## src/rtl/img_arb_pkg.sv

```systemverilog
// Shared types and constants for the image-processing core arbiter.
package img_arb_pkg;

    localparam int DEFAULT_COLOR_SIZE = 8;
    localparam int JOB_BEATS_W        = 16;

    typedef logic [1:0] grant_t;

    typedef enum logic [1:0] {
        IDLE   = 2'd0,
        CFG    = 2'd1,
        ACTIVE = 2'd2
    } arb_state_e;

    // After a job the pointer favours whichever slave did not own the core.
    // For a one-hot grant that index is simply bit 0.
    function automatic logic nextRrPtr(input grant_t grant);
        return grant[0];
    endfunction

endpackage

```

## src/rtl/rr_arbiter2.sv

```systemverilog
// Two-request round-robin picker: a lone request always wins, a tie goes to rr_ptr.
module rr_arbiter2
    import img_arb_pkg::*;
(
    input  logic [1:0] req,
    input  logic       rr_ptr,
    output grant_t     pick
);

    always_comb begin
        pick = req;
        if (req == 2'b11) begin
            pick = rr_ptr ? 2'b10 : 2'b01;
        end
    end

endmodule

```

## src/rtl/img_proc_arbiter.sv

```systemverilog
// Whole-job round-robin arbiter sharing one image-processing core between two slaves.
// Optional stall watchdog is built only when ARB_TIMEOUT_EN is defined.
module img_proc_arbiter
    import img_arb_pkg::*;
#(
    parameter int DATA_WIDTH = 32,
    parameter int COLOR_SIZE = DEFAULT_COLOR_SIZE
`ifdef ARB_TIMEOUT_EN
    ,
    parameter int TIMEOUT_CYCLES = 1024
`endif
) (
    input  logic                   clk,
    input  logic                   rst,
    input  logic [1:0]             slv0_mode,
    input  logic [COLOR_SIZE-1:0]  slv0_proc_val,
    input  logic                   slv0_data_valid,
    input  logic [DATA_WIDTH-1:0]  slv0_data,
    output logic                   slv0_ready,
    input  logic [1:0]             slv1_mode,
    input  logic [COLOR_SIZE-1:0]  slv1_proc_val,
    input  logic                   slv1_data_valid,
    input  logic [DATA_WIDTH-1:0]  slv1_data,
    output logic                   slv1_ready,
    output logic                   core_start,
    output logic [1:0]             core_mode,
    output logic [COLOR_SIZE-1:0]  core_proc_val,
    output logic                   core_data_valid,
    output logic [DATA_WIDTH-1:0]  core_data,
    input  logic                   core_ready,
    input  logic                   core_cmplt,
    output logic [1:0]             grant,
    output logic                   busy,
    output logic [JOB_BEATS_W-1:0] job_beats,
    output logic                   timeout_err
);

    arb_state_e             r_state;
    grant_t                 r_grant;
    logic                   r_rrPtr;
    logic [1:0]             r_mode;
    logic [COLOR_SIZE-1:0]  r_procVal;
    logic [JOB_BEATS_W-1:0] r_jobBeats;

    logic [1:0] w_req;
    grant_t     w_pick;
    logic       w_active;
    logic       w_beat;
    logic       w_timeout;

    assign w_req    = {slv1_data_valid, slv0_data_valid};
    assign w_active = (r_state == ACTIVE);

    rr_arbiter2 u_rrArbiter (
        .req    (w_req),
        .rr_ptr (r_rrPtr),
        .pick   (w_pick)
    );

    // The data path is a pure mux; everything is gated off outside ACTIVE.
    assign core_data_valid = w_active & ((r_grant[0] & slv0_data_valid) |
                                         (r_grant[1] & slv1_data_valid));
    assign slv0_ready      = w_active & r_grant[0] & core_ready;
    assign slv1_ready      = w_active & r_grant[1] & core_ready;
    assign w_beat          = core_data_valid & core_ready;

    always_comb begin
        core_data = '0;
        if (w_active && r_grant[0]) begin
            core_data = slv0_data;
        end else if (w_active && r_grant[1]) begin
            core_data = slv1_data;
        end
    end

    assign core_start    = (r_state == CFG);
    assign busy          = (r_state != IDLE);
    assign grant         = r_grant;
    assign core_mode     = r_mode;
    assign core_proc_val = r_procVal;
    assign job_beats     = r_jobBeats;

    always_ff @(posedge clk or posedge rst) begin
        if (rst) begin
            r_state    <= IDLE;
            r_grant    <= '0;
            r_rrPtr    <= 1'b0;
            r_mode     <= '0;
            r_procVal  <= '0;
            r_jobBeats <= '0;
        end else begin
            case (r_state)
                IDLE: begin
                    if (|w_req) begin
                        r_grant    <= w_pick;
                        r_mode     <= w_pick[0] ? slv0_mode : slv1_mode;
                        r_procVal  <= w_pick[0] ? slv0_proc_val : slv1_proc_val;
                        r_jobBeats <= '0;
                        r_state    <= CFG;
                    end
                end
                CFG: begin
                    r_state <= ACTIVE;
                end
                ACTIVE: begin
                    // A final beat coinciding with completion is still counted.
                    if (w_beat && (r_jobBeats != '1)) begin
                        r_jobBeats <= r_jobBeats + 1'b1;
                    end
                    if (core_cmplt || w_timeout) begin
                        r_state <= IDLE;
                        r_grant <= '0;
                        r_rrPtr <= nextRrPtr(r_grant);
                    end
                end
                default: begin
                    r_state <= IDLE;
                end
            endcase
        end
    end

`ifdef ARB_TIMEOUT_EN
    localparam int TMO_W = $clog2(TIMEOUT_CYCLES + 1);

    logic [TMO_W-1:0] r_stallCnt;
    logic             r_timeoutErr;

    // The abort fires on the stall cycle that brings the count to TIMEOUT_CYCLES.
    assign w_timeout   = w_active & ~w_beat & (r_stallCnt == TMO_W'(TIMEOUT_CYCLES - 1));
    assign timeout_err = r_timeoutErr;

    always_ff @(posedge clk or posedge rst) begin
        if (rst) begin
            r_stallCnt   <= '0;
            r_timeoutErr <= 1'b0;
        end else begin
            r_timeoutErr <= w_timeout & ~core_cmplt;
            if ((r_state == CFG) || w_beat || w_timeout) begin
                r_stallCnt <= '0;
            end else if (w_active) begin
                r_stallCnt <= r_stallCnt + 1'b1;
            end
        end
    end
`else
    assign w_timeout   = 1'b0;
    assign timeout_err = 1'b0;
`endif

endmodule

```

## config.mk

```make
export PLATFORM = ihp-sg13g2
export DESIGN_NAME = img_proc_arbiter
export DESIGN_NICKNAME = d
export VERILOG_FILES = /design/src/rtl/img_arb_pkg.sv /design/src/rtl/rr_arbiter2.sv /design/src/rtl/img_proc_arbiter.sv
export SDC_FILE = /design/constraint.sdc
export NUM_CORES = 1
export LEC_CHECK = 0
export BUFFER_PORTS_ARGS = -buffer_cell sg13g2_buf_4
export CAP_MARGIN = 15
export CORE_MARGIN = 25
export CORE_UTILIZATION = 35
export CTS_BUF_LIST = sg13g2_buf_4 sg13g2_buf_8
export CTS_CLUSTER_SIZE = 8
export DETAILED_ROUTE_END_ITERATION = 8
export GPL_TIMING_DRIVEN = 0
export PLACE_DENSITY_LB_ADDON = 0.15
export SYNTH_ARGS = -nofsm -noshare
export SYNTH_HDL_FRONTEND = slang
export SYNTH_SLANG_ARGS = --single-unit
```

## constraint.sdc

```tcl
create_clock -name clk -period 1.2 [get_ports clk]
set_input_delay 0.06 -clock clk [delete_from_list [all_inputs] [get_ports clk]]
set_output_delay 0.06 -clock clk [all_outputs]
set_load 0.1 [all_outputs]
```

# Word level (Yosys, flattened, before mapping)
# Index checks and enable logic that the tools add are counted.
# W data, S select, Z words.
totals:
  regBits: 31
  inputBits: 90
  out_inout_bits: 66
  word_cells: 49
op_classes:
  add_sub_neg: 1
  n_eq_ne: 7
  muxes: 14
  bitwise: 9
  n_reduce_logical: 12
op_table:
  columns: ["cell", "n"]
  rows:
  - ["$mux W32", 2]
  - ["$mux W16", 2]
  - ["$pmux W16 S2", 1]
  - ["$add A16 B1 Y16 const B", 1]
  - ["$ne A16 B16 Y1 const B", 1]
  - ["$mux W2", 6]
  - ["$and A1 B1 Y1", 8]
  - ["$mux W8", 1]
  - ["$pmux W2 S3", 1]
  - ["$reduce_and A2 Y1", 3]
  - ["$reduce_and A3 Y1", 2]
  - ["$eq A2 B2 Y1 const B", 2]
  - ["$ne A2 B2 Y1 const B", 2]
  - ["$pmux W2 S2", 1]
  - ["$reduce_bool A2 Y1", 2]
  - ["$logic_and A1 B1 Y1", 3]
  - ["$eq A2 B1 Y1 const B", 1]
  - ["$logic_not A2 Y1", 1]
  - ["$ne A2 B1 Y1 const B", 1]
  - ["$reduce_or A2 Y1", 1]
  - ["$or A1 B1 Y1", 1]

# Depth between registers and ports, before layout
# Gate-level depths: netlist of run 1.
logic_depth:
  depth_word: 7
  ltp_mapped: 7
  depth_no_buf: 6

# Cells and area by module
# A second synthesis of run 1 with hierarchy kept.
hier_totals:
  hier_cells: 278
  area_unflattened_um2: 3658.2
modules_own_cells:
  columns: ["mod", "instances", "cells_per_inst", "area_per_inst_um2", "seq_area_each_um2"]
  rows:
  - ["img_proc_arbiter", 1, 274, 3625.5, 1518.7]
  - ["rr_arbiter2", 1, 4, 32.7, 0.0]

# Least setup slack after synthesis of run 1
# No wires, ideal clock.
synth_path:
  path_type: "flip-flop to flip-flop"
  startpoint: "register r_jobBeats[8] (netlist: job_beats[8])"
  endpoint: "register r_jobBeats[8] (netlist: job_beats[8])"
  setup_time_ns: 0.121
  arrival_time_ns: 1.466
  required_ns: 1.079
  setup_slack_ns: -0.387
  stages_incl_launch_ff: 7
  period_less_slack_ns: 1.587
  path_cell_list: "dfrbpq_1 -> nand4_1 -> nor4_2 -> and4_1 -> buf_8 -> nor4_1 -> a21o_1"
synth_between:
  elab_chain_cells: 4
  elab_cells_between_ends: 7
  classes_between: "add/sub (1); eq/ne (2); mux (2); reduce/logical (2)"
synth_rtl:
  columns: ["element", "line_no", "rtl"]
  rows:
  - ["start: declaration", "img_proc_arbiter.sv:43", "logic [JOB_BEATS_W-1:0] r_jobBeats;"]
  - ["start signal: assignment", "img_proc_arbiter.sv:108", "r_jobBeats <= r_jobBeats + 1'b1;"]
  - ["parallel branches: the longest is 4 deep, another holds $add A16 B1 Y16", null, null]
# Parallel ways; which one is timed is not known. The select of a mux whose other input is x is not followed.
# A chain may end at the register's enable or synchronous reset.

# Final worst setup path of run 1
layout_path:
  startpoint: "register r_state[1]"
  endpoint: "register r_jobBeats[1] (netlist: job_beats[1])"
layout_between:
  elab_chain_cells: 6
  elab_cells_between_ends: 10
  classes_between: "eq/ne (3); mux (1); bitwise (2); reduce/logical (4)"
layout_rtl:
  columns: ["element", "line_no", "rtl"]
  rows:
  - ["start: declaration", "img_proc_arbiter.sv:38", "arb_state_e r_state;"]
  - ["start signal: assignment", "img_proc_arbiter.sv:85", "r_state <= IDLE;"]
  - ["start signal: assignment", "img_proc_arbiter.sv:99", "r_state <= CFG;"]
  - ["start signal: assignment", "img_proc_arbiter.sv:103", "r_state <= ACTIVE;"]
  - ["$eq A2 B2 Y1", "img_proc_arbiter.sv:52, img_proc_arbiter.sv:92", null]
  - ["$and A1 B1 Y1", "img_proc_arbiter.sv:61", "assign core_data_valid = w_active & ((r_grant[0] & slv0_data_valid) |"]
  - ["$and A1 B1 Y1", "img_proc_arbiter.sv:65", "assign w_beat = core_data_valid & core_ready;"]
  - ["$logic_and A1 B1 Y1", "img_proc_arbiter.sv:107", "if (w_beat && (r_jobBeats != '1)) begin"]
  - ["$ne A2 B1 Y1 (no source line)", null, null]
  - ["$reduce_and A3 Y1 (no source line)", null, null]
# Parallel ways exist; a longest one is shown, timed or not.

==> flow_metrics.tcl, run 1 <==
set metrics [dict create \
    nets 588 \
    portBuffers 154 \
    grt-ovfl-total 0 \
    final_cells 502 \
    cts_made_buffers 9 \
    grt_pass1_vias 2766 \
    synth_comb_area_leader "simple AND/OR/NAND/NOR gates" \
    hold_buffers 0 \
    grt_pass1_wl_um 21880 \
    root_buffer "buf_4" \
    drtAntennaViolNets 0 \
    utilization_pct 75.06 \
    clkSlewWorstSetupHoldPaths_ns 0.04 \
    area.growth.synth_to_final_pct 103.3 \
    drive_gt1_share_pct 50.80 \
    yosys-top-cells-area "dfrbpq_1 (41%), a22oi_1 (11%), inv_1 (6.6%)" \
    vias 2898 \
    yosys_most_used_dff "dfrbpq_1" \
    cts_tree "done" \
    antenna_cells 0 \
    dpl.hpwl_um 12210 \
    wirelength_um 16460 \
    wl_per_cell_um 32.79 \
    nWellTaps 0 \
    grt_util_all_layers_pct 8.563 \
    core-area_sq_mm 0.01005 \
    initial_core_util_pct 36.93 \
    holdPathStages 3 \
    drc 0 \
    die_area_sq_mm 0.02340 \
    syn_avg_cell_area_sq_um 13.54 \
    finalSetupViolCount 40 \
    fin_area_sq_mm 0.007542 \
    die_w_um 153.0 \
    die_h_um 153.0 \
    critPathRequiredTime_ns 1.31 \
    ys_types 30 \
    netlist.area_leader.share_pct 40.94 \
    fin_tns_setup_ns -1.088 \
    setup_slack_ns -0.07328 \
    slew_headroom_pct 90.03 \
    cts.sinks 31 \
    drv_fanout 0 \
    fin_total_pwr_mw 6.736 \
    cts.htree.levels 3 \
    viasPerCell 5.773 \
    synth_simple_gate_area_share_pct 24.07 \
    ys_seq_elements 31 \
    failed_checks "negative setup slack" \
    place_area_sq_mm 0.006180 \
    fin_crit_ns 1.273 \
    power.leakage_nw 255.7 \
    rr_worst_depth 8 \
    insertion_delay_ns 0.22 \
    tightest_slew_ns 0.2499 \
    worstSetupPathType "flop to flop" \
    drtIter0Drc 257 \
    critical_path.max_fanout 8 \
    clock_path_buffers 2 \
    slew_violations 0 \
    arrival_ns 1.38 \
    grt_max_degree 9 \
    gp_congestion 0.6656 \
    rows 26 \
    synth_fp_nets 364 \
    start_kind "flop" \
    fmax_ghz 0.7854 \
    finalHoldViolations 0 \
    finalCritPeriodShare_pct 106.1 \
    num-fill-cells 424 \
    dp_cells 447 \
    yosys.area.top_type "dfrbpq_1" \
    syn_inst 274 \
    grt_setup_unrepaired "yes" \
    yosys_warnings 1 \
    worst_setup_path_end_kind "flop" \
    p_per_area_mw_per_mm2 893.1 \
    ios 156 \
    outcome "finished with violations" \
    seq_area_frac_synth_pct 40.94 \
    synthMuxAreaShare_pct 0.9784 \
    ir_drop_v 0.01252 \
    clock_skew_ns 0.004950 \
    hold_path.class "input port to flop" \
    maxCapViolCount 0 \
    synth_xor_area_share_pct 0 \
    synth-compound-area-share_pct 22.61 \
    grt_antenna_before_repair 0 \
    syn_area_sq_mm 0.003710 \
    first_pass_iters 4 \
]
[area by class of cell]
cell class                      instances  area, sq um  share of cell area [%]
Sequential cell                        31         1550                   20.54
Clock buffer                            9        130.6                   1.732
Multi-Input combinational cell        180         1860                   24.66
Clock inverter                          6        32.66                  0.4330
Tie cell                                1        7.258                 0.09622
Buffer                                 16        226.8                   3.007
Inverter                               45        299.4                   3.969
Timing Repair Buffer                  214         3436                   45.56
[cells in the final DEF (no fill, tap or decap), drive strengths merged, types with 2 or more instances in the layout]
cell type	n
nand2	24
buf	239
and2	3
mux2	2
nand3b	4
nor2b	12
dfrbpq	31
o21ai	24
a21o	5
nand2b	4
or2	4
or3	3
a22oi	38
and3	3
nor3	2
nand4	2
inv	51
nor2	13
nand3	10
nor4	9
a21oi	16
[metal layers]
layer | share of wire [%] | wire length [um] | GRT usage [%] | vias up
Metal1 | - | - | - | 1426
Metal2 | 56 | 9292 | 22.29 | 1396
Metal3 | 40 | 6588 | 13.01 | 76
Metal4 | 3.5 | 578 | 0 | 0
Metal5 | 0 | 0 | 0 | -
[kinds of logic after synthesis]
| logic type | after synthesis |
|---|---|
| simple gates | 95 |
| compound gates | 83 |
| other cells | 1 |
| mux | 2 |
| flops | 31 |
| buf+inv | 62 |
[path summary, 6_finish.rpt]
check / from / end / slack [ns]
setup / recovery: r_state[1] / job_beats[1] / -0.07
hold / removal: slv0_proc_val[3] / core_proc_val[3] / 0.04
setup reg to reg: r_state[1] / job_beats[1] / -0.07
hold reg to reg: core_proc_val[4] / core_proc_val[4] / 0.29
max in group asynchronous: rst / grant[0] / 0.33
min in group asynchronous: rst / job_beats[9] / 0.09
[synthesized netlist by cell type, types with 5 or more instances]
library cell / instances
a22oi_1: 38
buf_1: 13
dfrbpq_1: 31
a21oi_1: 16
nor4_1: 7
nand3_1: 10
o21ai_1: 24
inv_1: 45
nor2_1: 13
nor2b_1: 11
nand2_1: 23
a21o_1: 5
[repair_timing]
action,CTS,global route
gates resized for setup,69,32
pin swaps,17,28
setup buffers,28,14
endpoints found under the setup margin,49,58
[power breakdown]
| group | switching (mW) | internal (mW) | total [mW] |
|---|---|---|---|
| combinational | 2.69 | 1.63 | 4.32 |
| sequential | 0.108 | 1.76 | 1.87 |
| clock | 0.257 | 0.289 | 0.546 |
[worst max-delay path, stage by stage, from the launching register on]
cell and delay, ns:
dfrbpq_2 0.19, nor2b_2 0.14, buf_1 0.10, nand3b_1 0.16, a22oi_1 0.18, buf_4 0.15, buf_16 0.08, o21ai_1 0.05
a21o_1 0.12
[flip-flops by register name, indices dropped and copies added (netlist names)]
| register | count |
|---|---|
| r_rrPtr | 1 |
| r_state | 2 |
| grant | 2 |
| job_beats | 16 |
| core_proc_val | 8 |
| core_mode | 2 |
[per-stage QoR]
| step | hold WS [ns] | worst slack, ns |
|---|---|---|
| final | 0.04263 | -0.07328 |
| after global routing | 0.02498 | -0.1501 |
| after CTS | 0.03389 | -0.02653 |
| after detailed placement | 0.2700 | -0.3895 |
| after global placement | 0.2705 | -0.2229 |
| after floorplan | 0.2017 | -0.1610 |
No activity file was read; power rests on OpenSTA's default activity.
==> run 2: changes to the inputs <==
CELL_PAD_IN_SITES_DETAIL_PLACEMENT = 1   (was default)
CELL_PAD_IN_SITES_GLOBAL_PLACEMENT = 2   (was default)
CORE_UTILIZATION = 22   (was 35)
==> run 2 against run 1 <==
Effect of this change:
- the flow still finishes with violations (negative setup slack)
- first-iteration DRC count fell by 62%
- register-to-register slack improved by 0.02 ns
- total power is 3.8% higher
- clock power is 4.4% higher
- clock skew grew 0.0017 ns
- worst hold slack is essentially flat
- sequential cell count stayed put
- final area grew 2.5%
- critical endpoint is now core_data[7]
==> flow_metrics.tcl, run 2 (synthesized netlist as in run 1, its figures left out) <==
set metrics [dict create \
    outcome "finished with violations" \
    failed_checks "negative setup slack" \
    viasPerCell 5.457 \
    portBuffers 154 \
    fmax_ghz 0.7771 \
    min_to "core_proc_val[3]" \
    dpl.hpwl_um 13520 \
    cts_tree "done" \
    cp_cell_sequence "nor2b_2 > and2_2 > buf_8 > buf_8 > a22oi_1 > inv_2 > buf_8" \
    maxCapViolCount 0 \
    wl_per_cell_um 33.60 \
    drc 0 \
    r2r-start "r_state[1]" \
    slew_headroom_pct 89.34 \
    critical_path.max_fanout 8 \
    grt_setup_unrepaired "yes" \
    ff2ff_setup_slack_ns -0.05 \
    cp_slowest_cell "dfrbpq_2" \
    path_delay_family "simple AND/OR/NAND/NOR gates" \
    die_w_um 179.9 \
    clkSlewWorstSetupHoldPaths_ns 0.04 \
    clock_skew_ns 0.006664 \
    gp_congestion 0.5850 \
    arrival_ns 1.23 \
    power.leakage_nw 571.2 \
    dp_slack_ns -0.4831 \
    rr_worst_depth 10 \
    holdPathStages 3 \
    drtAntennaViolNets 0 \
    first_pass_iters 4 \
    area.growth.synth_to_final_pct 108.5 \
    drive_gt1_share_pct 52.35 \
    core-area_sq_mm 0.01611 \
    path_common_cell "buf_8" \
    finalCritPeriodShare_pct 107.2 \
    largest_reg_flops 16 \
    worst_r2r_endpoint "job_beats[1]" \
    slowest_delay_ns 0.20 \
    hold_path.class "input port to flop" \
    holdWs_ns 0.04298 \
    mostFrequentLayoutCell "buf_4" \
    grt_util_all_layers_pct 6.865 \
    ios 156 \
    grt_antenna_before_repair 0 \
    finalHoldViolations 0 \
    clock_path_buffers 2 \
    grt_pass1_wl_um 24000 \
    min-delay-start "slv0_proc_val[3]" \
    fin_tns_setup_ns -1.900 \
    grt_max_degree 9 \
    die_h_um 179.9 \
    finalSetupViolCount 39 \
    nWellTaps 0 \
    final_cell_mix "buf_4 (135), buf_1 (49), a22oi_1 (38), buf_8 (35), inv_2 (31)" \
    grt_pass1_vias 3016 \
    vias 2783 \
    setup_slack_ns -0.08690 \
    antenna_cells 0 \
    crit_buf_inv 4 \
    slew_violations 0 \
    fin_crit_ns 1.287 \
    p_per_area_mw_per_mm2 903.7 \
    worst_setup_path_end_kind "output pin" \
    insertion_delay_ns 0.23 \
    drv_fanout 0 \
    start_kind "flop" \
    fin_total_pwr_mw 6.990 \
    ir_drop_v 0.01584 \
    rows 33 \
    cts.sinks 31 \
    wirelength_um 17140 \
    critPathRequiredTime_ns 1.14 \
    cts_made_buffers 9 \
    worstSetupPathType "flop to output pin" \
    nets 596 \
    cts.htree.levels 3 \
    die_area_sq_mm 0.03235 \
    initial_core_util_pct 23.04 \
    tightest_slew_ns 0.2672 \
    grt-ovfl-total 0 \
    drtIter0Drc 97 \
    root_buffer "buf_4" \
]
[run 2: final cells by class]
class / instances / area, sq um
Fill cell: 1102 / 8372
Timing Repair Buffer: 222 / 3627
Multi-Input combinational cell: 180 / 1871
Sequential cell: 31 / 1548
Inverter: 45 / 301.2
Buffer: 16 / 217.7
Clock buffer: 9 / 130.6
Clock inverter: 6 / 32.66
Tie cell: 1 / 7.258
[run 2: through the flow]
step | util [%] | cells | area, sq um
after detailed placement | 38.37 | 447 | 6180
after global routing | 48.02 | 510 | 7735
final | 48.02 | 510 | 7735
after floorplan | - | 274 | 3807
after global placement | 37.51 | 428 | 6042
after CTS | 45.74 | 493 | 7366
[run 2: where the power goes]
group          switching (mW)  internal, mW
Sequential              0.116          1.76
Combinational            2.74          1.81
Clock                   0.281         0.289
Total                    3.13          3.86
[run 2: worst register-to-register path: cells and delay by family (launching register included)]
family	cells	stage delay, ns
buffers and inverters	5	0.48
AO/OA/AOI/OAI	3	0.31
AND/OR/NAND/NOR	2	0.16
flip-flops	1	0.19
[run 2: routing by layer]
metal	GRT usage, %	routed length, um	vias to the layer above
Metal5	0	0	-
Metal4	0	114	0
Metal3	11.27	7943	21
Metal2	16.79	9080	1322
Metal1	-	-	1440
[run 2: worst max path at each step]
stage                      start            end  slack (ns)  cells past startpoint
CTS                   r_state[1]  core_data[16]       -0.07                      7
floorplan           job_beats[9]   job_beats[8]       -0.16                      6
finish                r_state[1]   core_data[7]       -0.09                      7
global route          r_state[1]   core_data[7]       -0.17                      8
detailed placement    r_state[1]   job_beats[2]       -0.48                      7
global placement      r_state[1]   job_beats[1]       -0.27                      6
[run 2: repair_timing]
item / in CTS / in global routing
resized for setup: 88 / 28
hold buffers: 0 / 0
pin swaps: 21 / 35
setup buffers: 33 / 21
setup endpoints to repair: 58 / 59
